===== config.mk =====
export PLATFORM = asap7
export DESIGN_NAME = change_dispenser
export DESIGN_NICKNAME = d
export VERILOG_FILES = /design/src/rtl/aqua_pkg.sv /design/src/rtl/eject_timer.sv /design/src/rtl/change_dispenser.sv
export SDC_FILE = /design/constraint.sdc
export NUM_CORES = 1
export LEC_CHECK = 0
export ABC_AREA = 1
export ABC_CLOCK_PERIOD_IN_PS = 780
export BUFFER_PORTS_ARGS = -buffer_cell BUFx4_ASAP7_75t_R
export CORE_MARGIN = 1.2
export CORE_UTILIZATION = 63
export CORNER = TC
export CTS_CLUSTER_DIAMETER = 30
export DETAILED_ROUTE_END_ITERATION = 16
export PLACE_DENSITY = 0.87
export SYNTH_ARGS = -nofsm -noshare
export SYNTH_HDL_FRONTEND = slang
export SYNTH_SLANG_ARGS = --single-unit
export TNS_END_PERCENT = 1

===== constraint.sdc =====
# times in ps, capacitances in fF
create_clock -name clk -period 780 [get_ports clk]
set_clock_uncertainty 10 [all_clocks]
set_input_delay 156 -clock clk [delete_from_list [all_inputs] [get_ports clk]]
set_output_delay 156 -clock clk [all_outputs]
set_load 5 [all_outputs]

===== src/rtl/aqua_pkg.sv =====
// Shared definitions for the vending change path: coin values in change units
// (1 unit = 5 Rs) and the change_dispenser state/coin encodings.
package aqua_pkg;

   localparam int unsigned COIN5_UNITS  = 1;
   localparam int unsigned COIN10_UNITS = 2;

   typedef enum logic [2:0] {
      ST_IDLE,
      ST_SELECT,
      ST_EJECT,
      ST_WAIT_SENSE,
      ST_GAP,
      ST_DONE,
      ST_FAULT
   } disp_state_e;

   typedef enum logic {
      COIN_5  = 1'b0,
      COIN_10 = 1'b1
   } coin_e;

   // Value of one coin of the given type, in change units.
   function automatic int unsigned coin_units(input coin_e coin);
      return (coin == COIN_10) ? COIN10_UNITS : COIN5_UNITS;
   endfunction

endpackage


===== src/rtl/eject_timer.sv =====
// Loadable down-counter; expired_c is high whenever the count has reached zero.
module eject_timer #(
   parameter int unsigned CNT_W = 6
) (
   input  logic             clk,
   input  logic             reset,
   input  logic             load,
   input  logic [CNT_W-1:0] load_val,
   output logic             expired_c
);

   logic [CNT_W-1:0] count;

   // Load wins over counting; the counter parks at zero.
   always_ff @(posedge clk or negedge reset) begin
      if (!reset) begin
         count <= '0;
      end else if (load) begin
         count <= load_val;
      end else if (count != '0) begin
         count <= count - CNT_W'(1);
      end
   end

   assign expired_c = (count == '0);

endmodule


===== src/rtl/change_dispenser.sv =====
// Pays out owed change one coin at a time from a 10 Rs and a 5 Rs hopper,
// confirming each drop on the exit sensor with bounded retries before faulting.
module change_dispenser #(
   parameter int unsigned AMT_W         = 4,
   parameter int unsigned SENSE_TIMEOUT = 50,
   parameter int unsigned GAP_CYCLES    = 4,
   parameter int unsigned MAX_RETRY     = 2
) (
   input  logic             clk,
   input  logic             reset,
   input  logic             req_valid,
   input  logic [AMT_W-1:0] req_amount,
   output logic             req_ready,
   output logic             eject10,
   output logic             eject5,
   input  logic             sense10,
   input  logic             sense5,
   input  logic             empty10,
   input  logic             empty5,
   output logic             done,
   output logic             fault,
   input  logic             fault_clr,
   output logic [AMT_W-1:0] owed
);

   import aqua_pkg::*;

   localparam int unsigned TMR_MAX = (SENSE_TIMEOUT > GAP_CYCLES) ? SENSE_TIMEOUT : GAP_CYCLES;
   localparam int unsigned TMR_W   = (TMR_MAX > 1) ? $clog2(TMR_MAX) : 1;
   localparam int unsigned RETRY_W = (MAX_RETRY > 0) ? $clog2(MAX_RETRY + 1) : 1;

   disp_state_e        state, state_nxt;
   coin_e              coin, coin_nxt;
   logic [AMT_W-1:0]   owed_nxt;
   logic [RETRY_W-1:0] retry, retry_nxt;
   logic               req_ready_nxt, eject10_nxt, eject5_nxt, done_nxt, fault_nxt;

   logic               tmr_load_c;
   logic [TMR_W-1:0]   tmr_val_c;
   logic               tmr_expired_c;
   logic               sense_sel_c;
   logic [AMT_W-1:0]   units_c;

   // One timer serves both the sense window and the inter-coin settle gap.
   eject_timer #(
      .CNT_W(TMR_W)
   ) u_timer (
      .clk      (clk),
      .reset    (reset),
      .load     (tmr_load_c),
      .load_val (tmr_val_c),
      .expired_c(tmr_expired_c)
   );

   // Only the hopper that was just fired can confirm a coin.
   assign sense_sel_c = (coin == COIN_10) ? sense10 : sense5;
   assign units_c     = AMT_W'(coin_units(coin));

   always_ff @(posedge clk or negedge reset) begin
      if (!reset) begin
         state     <= ST_IDLE;
         coin      <= COIN_5;
         owed      <= '0;
         retry     <= '0;
         req_ready <= 1'b0;
         eject10   <= 1'b0;
         eject5    <= 1'b0;
         done      <= 1'b0;
         fault     <= 1'b0;
      end else begin
         state     <= state_nxt;
         coin      <= coin_nxt;
         owed      <= owed_nxt;
         retry     <= retry_nxt;
         req_ready <= req_ready_nxt;
         eject10   <= eject10_nxt;
         eject5    <= eject5_nxt;
         done      <= done_nxt;
         fault     <= fault_nxt;
      end
   end

   // Next state, datapath updates and next registered outputs.
   always_comb begin
      state_nxt  = state;
      coin_nxt   = coin;
      owed_nxt   = owed;
      retry_nxt  = retry;
      tmr_load_c = 1'b0;
      tmr_val_c  = '0;

      case (state)
         ST_IDLE: begin
            if (req_valid && req_ready) begin
               owed_nxt  = req_amount;
               retry_nxt = '0;
               state_nxt = (req_amount == '0) ? ST_DONE : ST_SELECT;
            end
         end

         ST_SELECT: begin
            // Greedy: 10 Rs whenever at least two units remain and it is stocked.
            if (owed == '0) begin
               state_nxt = ST_DONE;
            end else if ((owed >= AMT_W'(COIN10_UNITS)) && !empty10) begin
               coin_nxt  = COIN_10;
               state_nxt = ST_EJECT;
            end else if (!empty5) begin
               coin_nxt  = COIN_5;
               state_nxt = ST_EJECT;
            end else begin
               state_nxt = ST_FAULT;
            end
         end

         ST_EJECT: begin
            tmr_load_c = 1'b1;
            tmr_val_c  = TMR_W'(SENSE_TIMEOUT - 1);
            state_nxt  = ST_WAIT_SENSE;
         end

         ST_WAIT_SENSE: begin
            // A sense on the expiry cycle still counts the coin.
            if (sense_sel_c) begin
               owed_nxt   = (owed > units_c) ? (owed - units_c) : '0;
               retry_nxt  = '0;
               tmr_load_c = 1'b1;
               tmr_val_c  = TMR_W'(GAP_CYCLES - 1);
               state_nxt  = ST_GAP;
            end else if (tmr_expired_c) begin
               if (retry < RETRY_W'(MAX_RETRY)) begin
                  retry_nxt = retry + RETRY_W'(1);
                  state_nxt = ST_EJECT;
               end else begin
                  state_nxt = ST_FAULT;
               end
            end
         end

         ST_GAP: begin
            if (tmr_expired_c) begin
               state_nxt = ST_SELECT;
            end
         end

         ST_DONE: begin
            owed_nxt  = '0;
            state_nxt = ST_IDLE;
         end

         ST_FAULT: begin
            if (fault_clr) begin
               owed_nxt  = '0;
               retry_nxt = '0;
               state_nxt = ST_IDLE;
            end
         end

         default: begin
            state_nxt = ST_IDLE;
         end
      endcase

      req_ready_nxt = (state_nxt == ST_IDLE);
      eject10_nxt   = (state_nxt == ST_EJECT) && (coin_nxt == COIN_10);
      eject5_nxt    = (state_nxt == ST_EJECT) && (coin_nxt == COIN_5);
      done_nxt      = (state_nxt == ST_DONE);
      fault_nxt     = (state_nxt == ST_FAULT);
   end

endmodule


# Word-level counts from Yosys, hierarchy flattened
# Cells that the tools add are included.
dict set report totals {
  ff_bits 21
  output_inout_bits 9
}
dict set report classes {
  n_addsub 3
  n_lt_le_gt_ge 3
  eq_ne 14
  muxes 34
  bitwise_logic 1
  n_reduce_logical 16
}
# op n
set op_table {}
lappend op_table {{3-bit two-way mux} 10}
lappend op_table {{3-bit case mux with 6 select lines} 1}
lappend op_table {{4-bit two-way mux} 4}
lappend op_table {{4-bit case mux with 4 select lines} 1}
lappend op_table {{3-bit equality test (second input constant)} 5}
lappend op_table {{2-bit two-way mux} 7}
lappend op_table {{6-bit two-way mux} 2}
lappend op_table {{6-bit case mux with 2 select lines} 1}
lappend op_table {{3-bit by 2-bit equality test with 1-bit output (second input constant)} 3}
lappend op_table {{4-bit zero test} 2}
lappend op_table {{3-bit zero test} 2}
lappend op_table {{6-bit zero test} 1}
lappend op_table {{1-bit two-way mux} 6}
lappend op_table {{2-bit != test (second input constant)} 3}
lappend op_table {{3-bit != test (second input constant)} 2}
lappend op_table {{2-bit case mux with 3 select lines} 1}
lappend op_table {{6-bit nonzero test} 1}
lappend op_table {{6-bit by 1-bit subtractor with 6-bit output (second input constant)} 1}
lappend op_table {{5-bit AND reduction} 1}
lappend op_table {{4-bit by 2-bit greater-or-equal comparator with 1-bit output (second input constant)} 1}
lappend op_table {{4-bit by 2-bit greater-than comparator with 1-bit output} 1}
lappend op_table {{1-bit logical AND} 4}
lappend op_table {{4-bit AND reduction} 1}
lappend op_table {{4-bit nonzero test} 1}
lappend op_table {{9 further kinds} 9}

# Logic depth before layout (Yosys ltp)
# Gate-level depths: netlist of the first run.
dict set report depth {
  depth_word 7
  ltp_mapped 9
}

# Cells and area by module
# A second synthesis of the first run with hierarchy kept.
dict set report unflattened {
  hier_cells 188
  hier_area_um2 24.378
}
# mod n_inst cells_each area_each_um2 seq_area_each_um2
set by_module_without_submodules {}
lappend by_module_without_submodules {change_dispenser 1 146 18.502 5.686}
lappend by_module_without_submodules {eject_timer 1 42 5.876 2.274}

# Least setup slack after synthesis of the first run
# No wires, ideal clock.
dict set report synth_path {
  path_type {input port to flip-flop}
  startpoint {input sense10}
  endpoint {register retry[1]}
  t_arrival_ps 304.1
  t_required_ps 747.8
  slack_ps 443.7
  stages 9
  path_buffers 0
  path_cell_list {INVx1 > NOR2x1 > NOR2x1 > NAND2x2 > NOR2x2 > INVx2 > NAND3x1 > NAND2x1 > NAND2x1}
}
dict set report synth_between {
  elab_chain_len 3
}
# item line_no
set synth_lines {}
lappend synth_lines {{from (decl)} change_dispenser.sv:16} ;# input logic sense10,
lappend synth_lines {{1-bit two-way mux (*)} change_dispenser.sv:56} ;# assign sense_sel_c = (coin == COIN_10) ? sense10 : sense5;
lappend synth_lines {{3-bit != test (no source line) or 2-bit two-way mux (tied branches)} --}
lappend synth_lines {{5-bit AND reduction (no source line) or 2-bit case mux with 3 select lines (tied branches)} --}
lappend synth_lines {{to (signal assigned)} change_dispenser.sv:74} ;# retry <= retry_nxt;
lappend synth_lines {{to (decl)} change_dispenser.sv:35} ;# logic [RETRY_W-1:0] retry, retry_nxt;
# Every way passes the cells marked *; elsewhere a longest branch is shown, timed or not.
# A chain may end at the register's enable or synchronous reset.

# Worst setup path in the final report of the first run
dict set report layout_path {
  startpoint {register owed[0]}
  endpoint {output owed[0]}
}
# item line_no
set layout_rtl {}
lappend layout_rtl {{from (decl)} change_dispenser.sv:23} ;# output logic [AMT_W-1:0] owed
lappend layout_rtl {{from (signal assigned)} change_dispenser.sv:73} ;# owed <= owed_nxt;
# No word-level cell between the ends.

==> impl_metrics.yaml, run 1 <==
layout:
  drive_above_1_share_pct: 24.8
  final_nets: 231
  fillers: 180
  regArea_um2: 7.96
  num_antenna_cells: 0
  fin_util_pct: 76.9
  area_delta_synth_final_pct: 17.7
  multi_input_area_um2: 13.5
yosys:
  syn-instance-count: 178
  yosysMostFrequentCell: "NAND2x1"
  yosys_warnings: 1
  synth_top_area_share_pct: 33.9
  ys_seq_area_share_pct: 33.9
  synth_common_cells: "NAND2x1, INVx1, NOR2x1"
  synth_top_area_cell: "DFFASRHQNx1"
  synthTopCellsByArea: "DFFASRHQNx1, NAND2x1, NOR2x1, OAI21x1, INVx1"
  synth_ff_type: "DFFASRHQNx1"
  synth-seq-cells: 21
  ys_types: 28
  synth_area_per_cell_um2: 0.132
  async_reset_ff_share_pct: 100
  syn_area_um2: 23.5
worst_setup_path:
  r2r_end: "req_ready"
  cp_slowest_stage_delay_ps: 82
  worstPathBufferInverterCount: 2
  cp.arrival_ps: 206
  crit_start: "owed[0]"
  end_kind: "output pin"
  reg2reg_slack_ps: 457
  crit_chain: "INVx1 -> BUFx4"
  worstPathRequired_ps: 614
  r2r_start: "state[2]"
  cp_max_fo: 5
  cpMaxStageDelayCell: "DFFASRHQNx1"
  cp.depth: 2
  reg2regPathDepth: 8
  startpoint_type: "flop"
  path_class: "reg -> out"
  crit_end: "owed[0]"
  critPathTopFamily: "flip-flops"
global_route:
  grt_max_degree: 22
  first_global_vias: 1496
  grt_pass1_wl_um: 645
  grt_overflow: 0
  grtUsageTotal_pct: 7.13
pwr:
  power.density_nw_per_um2: 9140
  vdd_drop_max_mv: 2.76
  p_leak_nw: 18.0
run:
  drv_cap: 0
drt:
  antenna_left: 0
  routed_wirelength_um: 372
  wl_per_cell_um: 1.42
  drtIter0Drc: 9
  viasPerCell: 5.92
  drt-pass1-iter-count: 2
  route.detailed.drc: 0
  vias: 1552
sta:
  setup_viol: 0
  worstMarginPinSlew_ps: 101
  finalSetupTns_ps: 0
  max_slew_margin_pct: 68.6
  grt_setup_unrepaired: "false"
  finalCriticalPeriod_ps: 372
  clock.fmax_mhz: 2690
  slew_viol_final: 0
  finalCritPeriodShare_pct: 47.7
  final_hold_viol_count: 0
clocking:
  cts_tree: "done"
  clk_pin_slew_ps: 37
  cts.htree.levels: 1
  cts_buffer_depth: 2
  clock_latency_ps: 48
  cts-root-buf: "BUFx2"
  cts_resized: 0
  clock_sinks: 21
  cts_hold_buf: 0
  post-cts-setup-buffer-count: 0
  numCtsBuffers: 3
placed_design:
  port_buffers: 20
  dp_hpwl_um: 317
  gp_congestion: 0.517
die:
  die_w_um: 8.50
  fp-row-count: 22
  fp.coreArea_um2: 35.9
  initial_core_util_pct: 65.3
  die_area_um2: 72.3
  die_h_um: 8.50
  num_io_pins: 21
min_path:
  min_from: "u_timer.count[5]"
  hold_class: "reg -> reg"
status:
  status: "complete, no violations"
==> cell families after synthesis <==
logic type / Yosys count / share of synthesized area (%)
simple gates: 84 / 38.9
buf+inv: 35 / 8.51
compound gates: 33 / 15.7
flops: 21 / 33.9
xor+xnor: 4 / 2.73
other cells: 1 / 0.186
==> power by group <==
group          switching (W)  internal [W]
Sequential         0.0000179     0.0000507
Combinational      0.0000998     0.0000647
Clock             0.00000992    0.00000935
==> area by class of cell <==
cell class,instances,area share (%)
clock buffer,4,1.53
inverter,31,5.54
multi-input combinational,121,48.7
sequential,21,28.8
tap,44,4.65
tie,21,3.33
timing repair buffer,20,7.39
==> tightest hold or removal path, delay by kind of cell, from the launching register on <==
family                 cells  cell delay [ps]
AO/OA/AOI/OAI              1               22
buffers and inverters      1               10
flip-flops                 1               63
==> metal layers <==
metal | vias up | wire (um) | GRT usage, %
M7 | - | 0 | 0
M6 | 0 | 0 | 0
M5 | 0 | 19 | 2.66
M4 | 17 | 31 | 1.83
M3 | 75 | 189 | 15.1
M2 | 847 | 132 | 15.0
M1 | 613 | - | -
==> flip-flops by register name, summed over array words and instances, names as in the netlist <==
name and count:
u_timer.count 6, owed 4, state 3, retry 2, coin 1, done 1, eject10 1, eject5 1
fault 1, req_ready 1
==> metrics by stage <==
stage / setup slack, ps / instances / power (W) / hold WS [ps] / area [um^2]
after CTS: 407 / 262 / 0.000253 / 63.8 / 27.6
after global routing: 401 / 262 / 0.000263 / 67.9 / 27.6
after global placement: 409 / 258 / 0.000232 / 65.1 / 27.2
after floorplan: 444 / 198 / 0.000214 / 63.0 / 24.3
after detailed placement: 402 / 258 / 0.000234 / 65.9 / 27.2
final: 408 / 262 / 0.000252 / 64.0 / 27.6
==> worst min-delay path by stage <==
stage / to / cells after the start
after global routing: u_timer.count[0] / 1
after floorplan: u_timer.count[5] / 2
after global placement: u_timer.count[5] / 2
after CTS: u_timer.count[5] / 2
final: u_timer.count[5] / 2
after detailed placement: u_timer.count[5] / 2
==> cell usage in the layout, fill, tap and decap left out, types with 2 or more instances in the layout <==
| cell type | count |
|---|---|
| NAND2x1 | 33 |
| INVx1 | 25 |
| NOR2x1 | 22 |
| DFFASRHQNx1 | 21 |
| TIEHIx1 | 21 |
| BUFx4 | 20 |
| OAI21x1 | 14 |
| AND2x2 | 7 |
| NAND3x1 | 6 |
| INVx2 | 5 |
| AO21x1 | 5 |
| AOI21x1 | 5 |
| NOR3x1 | 4 |
| OA21x2 | 3 |
| XNOR2x2 | 3 |
| AO32x1 | 3 |
| BUFx2 | 3 |
| NOR3x2 | 2 |
| NAND3x2 | 2 |
| AND3x1 | 2 |
| NOR2x2 | 2 |
| OR3x1 | 2 |
| OA211x2 | 2 |
No activity file was read; power rests on OpenSTA's default activity.
==> run 2, diff against run 1 <==
- ABC_AREA: 1 -> 0
- ABC_CLOCK_PERIOD_IN_PS: 780 -> 320
- CORE_UTILIZATION: 63 -> 51
- PLACE_DENSITY: 0.87 -> 0.76
- clock period: 780 -> 320 ps (I/O delays scaled with it)
==> run 2 against run 1 <==
First-iteration DRC count rose to 6.3 times the previous value. Global-route usage fell by 0.68 points. Synthesized cell count is 22% lower. Largest power group unchanged. Non-clock buffer count is 2 higher. Critical path type is now reg -> reg. Final cell count shrank 13%. Synthesized area down 17%. Register-to-register slack worse by 430 ps.
==> impl_metrics.yaml, run 2 <==
clocking:
  cts_tree: "done"
  cts_buffer_depth: 2
  cts_hold_buf: 0
  cts_resized: 0
  clock_sinks: 21
  numCtsBuffers: 3
  clk_pin_slew_ps: 39
  post-cts-setup-buffer-count: 0
  cts-root-buf: "BUFx2"
  cts.htree.levels: 1
  clock_latency_ps: 49
global_route:
  grt_max_degree: 22
  grt_pass1_wl_um: 627
  grt_overflow: 0
  first_global_vias: 1389
  grtUsageTotal_pct: 6.45
worst_setup_path:
  worstPathBufferInverterCount: 2
  path_class: "reg -> reg"
  cpMaxStageDelayCell: "DFFASRHQNx1"
  crit_top_cell: "AND3x2"
  critPathTopFamily: "simple AND/OR/NAND/NOR gates"
  cp.arrival_ps: 323
  end_kind: "flop"
  cp_max_fo: 9
  reg2reg_slack_ps: 24
  worstPathRequired_ps: 346
  startpoint_type: "flop"
  crit_chain: "INVx2 -> AND3x2 -> AO221x2 -> NOR3x2 -> INVx3 -> AND3x2"
  cp_slowest_stage_delay_ps: 90
sta:
  clock.fmax_mhz: 3380
  finalCritPeriodShare_pct: 92.6
  max_slew_margin_pct: 76.6
  slew_viol_final: 0
  grt_setup_unrepaired: "false"
  worstMarginPinSlew_ps: 75.0
  setup_viol: 0
  final_hold_viol_count: 0
  finalCriticalPeriod_ps: 296
  finalSetupTns_ps: 0
drt:
  wl_m4_um: 28
  drtIter0Drc: 57
  wl_m3_um: 186
  viasPerCell: 6.40
  wl_per_cell_um: 1.63
  drt-pass1-iter-count: 4
  routed_wirelength_um: 369
  vias: 1453
  route.detailed.drc: 0
  wirelength_m2_um: 137
  routed.top_layer: "M5"
  antenna_left: 0
layout:
  largest_registers: "u_timer.count (6), owed (4), state (3)"
  layout_common_cells: "DFFASRHQNx1, TIEHIx1, BUFx4"
  num_antenna_cells: 0
  drive_above_1_share_pct: 40.4
  fillers: 197
  regMostFlops: "u_timer.count"
  final_nets: 196
  finalNonFillerCells: 227
  area_delta_synth_final_pct: 23.2
  largest_reg_flops: 6
yosys:
  yosysMostFrequentCell: "DFFASRHQNx1"
  synth_top_area_share_pct: 41.1
  synth_top_area_cell: "DFFASRHQNx1"
  ys_seq_area_share_pct: 41.1
  ys_types: 37
  synth_ff_type: "DFFASRHQNx1"
  synth-seq-cells: 21
  syn_area_um2: 19.4
  yosys_warnings: 1
  async_reset_ff_share_pct: 100
  synth_area_per_cell_um2: 0.139
  syn-instance-count: 139
  synth_common_cells: "DFFASRHQNx1, INVx1, AND2x2, OR3x1"
  synthTopCellsByArea: "DFFASRHQNx1, OA211x2, OA21x2, AND2x2, INVx1"
pwr:
  p_leak_nw: 17.0
  power.density_nw_per_um2: 20400
  vdd_drop_max_mv: 5.66
die:
  fp-row-count: 22
  die_area_um2: 73.3
  fp.coreArea_um2: 36.2
  die_w_um: 8.56
  num_io_pins: 21
  initial_core_util_pct: 53.5
  die_h_um: 8.56
status:
  status: "complete, no violations"
placed_design:
  place_inst: 223
  dp_hpwl_um: 297
  port_buffers: 20
  gp_congestion: 0.505
run:
  drv_cap: 0
min_path:
  hold_class: "in -> async"
run 2: worst paths after layout:
path | from | end | cells past startpoint
setup reg to reg | state[1] | fault | 6
max in group asynchronous | reset | coin | 1
min in group clk | req_amount[3] | owed[3] | 2
hold / removal | reset | u_timer.count[0] | 1
hold reg to reg | u_timer.count[5] | u_timer.count[5] | 2
setup / recovery | state[1] | fault | 6
run 2: metal layers:
| layer | GRT usage, % | up-vias |
|---|---|---|
| M2 | 14.1 | 783 |
| M6 | 0 | 0 |
| M1 | - | 565 |
| M7 | 0 | - |
| M4 | 1.74 | 16 |
| M3 | 12.8 | 89 |
| M5 | 2.67 | 0 |
run 2: layout make-up:
cell class                      count  area (um^2)  share of cell area (%)
Multi-Input combinational cell     91         9.93                    41.6
Sequential cell                    21         7.96                    33.3
Timing Repair Buffer               22         2.22                    9.28
Tap cell                           44         1.28                    5.37
Inverter                           24         1.15                    4.82
Tie cell                           21        0.919                    3.85
Clock buffer                        4        0.423                    1.77
run 2: power breakdown:
group,total [W],internal [W],switching [W]
clock network,0.0000477,0.0000228,0.0000250
logic,0.000290,0.000137,0.000152
registers,0.000149,0.000116,0.0000332
total,0.000486,0.000276,0.000211
run 2: kinds of logic after synthesis:
family	count (synthesis)	synth area share (%)
xor+xnor	1	0.828
other cells	1	0.226
flops	21	41.1
buf+inv	26	7.45
compound gates	35	22.6
simple gates	55	27.8
run 2: metrics by stage:
| stage | hold WS (ps) | total power (W) | area (um^2) | util [%] | worst slack, ps |
|---|---|---|---|---|---|
| finish | 4.04 | 0.000486 | 23.9 | 65.9 | 23.7 |
| global route | 2.62 | 0.000506 | 23.9 | 65.9 | 16.4 |
| floorplan | 32.8 | 0.000389 | 20.3 | - | 45.2 |
| global placement | 64.6 | 0.000437 | 23.5 | 64.7 | 35.1 |
| CTS | 4.68 | 0.000487 | 23.9 | 65.9 | 26.7 |
| detailed placement | 64.6 | 0.000441 | 23.5 | 64.7 | 30.2 |
==> run 3, diff against run 2 <==
- ABC_AREA: 0 -> 1
- ABC_CLOCK_PERIOD_IN_PS: 320 -> 330
- CORE_UTILIZATION: 51 -> 58
- PLACE_DENSITY: 0.76 -> 0.81
- clock period: 320 -> 330 ps (I/O delays scaled with it)
==> run 3 against run 2 <==
Via count increased by 8.4%. Power increased by 24%. Critical endpoint is now owed[1]. Worst setup slack improved by 4.3 ps. Critical path depth increased by 1.
==> impl_metrics.yaml, run 3 (synthesized netlist as in run 1, its figures left out) <==
status:
  status: "complete, no violations"
die:
  fp-row-count: 22
  num_io_pins: 21
  die_h_um: 8.76
  die_w_um: 8.76
  fp.coreArea_um2: 37.2
  initial_core_util_pct: 63.0
  die_area_um2: 76.7
clocking:
  cts_tree: "done"
  cts.htree.levels: 1
  post-cts-setup-buffer-count: 0
  cts_resized: 0
  cts-root-buf: "BUFx2"
  clock_sinks: 21
  clk_pin_slew_ps: 40
  cts_hold_buf: 0
  clock_latency_ps: 49
  numCtsBuffers: 3
  cts_buffer_depth: 2
sta:
  setup_viol: 0
  final_hold_viol_count: 0
  finalCritPeriodShare_pct: 91.5
  clock.fmax_mhz: 3310
  max_slew_margin_pct: 74.4
  grt_setup_unrepaired: "false"
  worstMarginPinSlew_ps: 82.1
  finalCriticalPeriod_ps: 302
  finalSetupTns_ps: 0
  slew_viol_final: 0
drt:
  drtIter0Drc: 32
  route.detailed.drc: 0
  antenna_left: 0
  wl_per_cell_um: 1.56
  viasPerCell: 5.97
  drt-pass1-iter-count: 2
  vias: 1575
  routed_wirelength_um: 411
placed_design:
  dp_hpwl_um: 344
  port_buffers: 20
  gp_congestion: 0.511
global_route:
  grtUsageTotal_pct: 7.13
  grt_overflow: 0
  grt_pass1_wl_um: 710
  grt_max_degree: 22
  first_global_vias: 1594
layout:
  num_antenna_cells: 0
  final_nets: 233
  drive_above_1_share_pct: 25.5
  area_delta_synth_final_pct: 18.5
  largest_registers: "u_timer.count (6), owed (4), state (3)"
  fillers: 205
  regMostFlops: "u_timer.count"
  layout_common_cells: "NAND2x1, INVx1, NOR2x1"
  fin_util_pct: 74.7
  layout_commonest_cell: "NAND2x1"
  largest_reg_flops: 6
min_path:
  hold_class: "in -> async"
pwr:
  vdd_drop_max_mv: 5.95
  power.density_nw_per_um2: 21700
  p_leak_nw: 18.3
run:
  drv_cap: 0
worst_setup_path:
  worstPathRequired_ps: 349
  end_kind: "flop"
  cp_max_fo: 7
  path_class: "reg -> reg"
  cp.arrival_ps: 321
  startpoint_type: "flop"
## run 3: changes by cell type in the layout (fill, tap and decap cells not counted), sizes merged, moves of 5 or more
cell   before  now
AND4        6    0
NAND3       0    8
OA211       8    2
NAND2       7   34
OA21        8    3
INV        24   31
AND3        8    2
OR3        10    2
OAI21       1   14
NOR2        6   24
## run 3: layout make-up
cell class	instances	area (um^2)	area share [%]
Clock buffer	4	0.423	1.52
Inverter	31	1.53	5.51
Multi-Input combinational cell	121	13.5	48.4
Sequential cell	21	7.96	28.6
Tap cell	44	1.28	4.62
Tie cell	21	0.919	3.31
Timing Repair Buffer	22	2.22	7.97
## run 3: stage by stage
| step | instances | hold WS (ps) | total power (W) | worst slack [ps] | cell area, um^2 |
|---|---|---|---|---|---|
| floorplan | 198 | 34.8 | 0.000506 | 56.0 | 24.3 |
| global placement | 260 | 65.1 | 0.000551 | 41.8 | 27.4 |
| detailed placement | 260 | 66.1 | 0.000559 | 33.9 | 27.4 |
| CTS | 264 | 8.17 | 0.000604 | 29.9 | 27.8 |
| global route | 264 | 6.25 | 0.000628 | 18.0 | 27.8 |
| finish | 264 | 7.30 | 0.000603 | 28.0 | 27.8 |
## run 3: worst max-delay path: stages, from the launching register on
cell	delay, ps
DFFASRHQNx1	98
INVx2	24
NAND2x1	16
NOR2x1	27
NOR3x2	29
NAND2x1	29
NAND3x1	27
OAI21x1	20
## run 3: path summary, 6_finish.rpt
kind / start / to / slack [ps] / cells past startpoint
max reg2reg: state[1] / owed[1] / 28 / 7
min in group clk: req_amount[3] / owed[3] / 33 / 3
max in group asynchronous: reset / state[1] / 283 / 1
max: state[1] / owed[1] / 28 / 7
min reg2reg: u_timer.count[5] / u_timer.count[5] / 64 / 2
min: reset / u_timer.count[2] / 7 / 1
## run 3: where the power goes
part	total, W	switching, W	internal (W)
logic	0.000394	0.000239	0.000155
registers	0.000162	0.0000422	0.000120
clock network	0.0000467	0.0000246	0.0000221
## run 3: routing by layer
metal / share of wire, % / up-vias / wire length, um / GRT usage [%]
M1: - / 616 / - / -
M2: 36 / 870 / 149 / 15.6
M3: 52 / 71 / 215 / 14.9
M4: 7.1 / 18 / 29 / 1.70
M5: 3.9 / 0 / 16 / 2.27
M6: 0 / 0 / 0 / 0
M7: 0 / - / 0 / 0
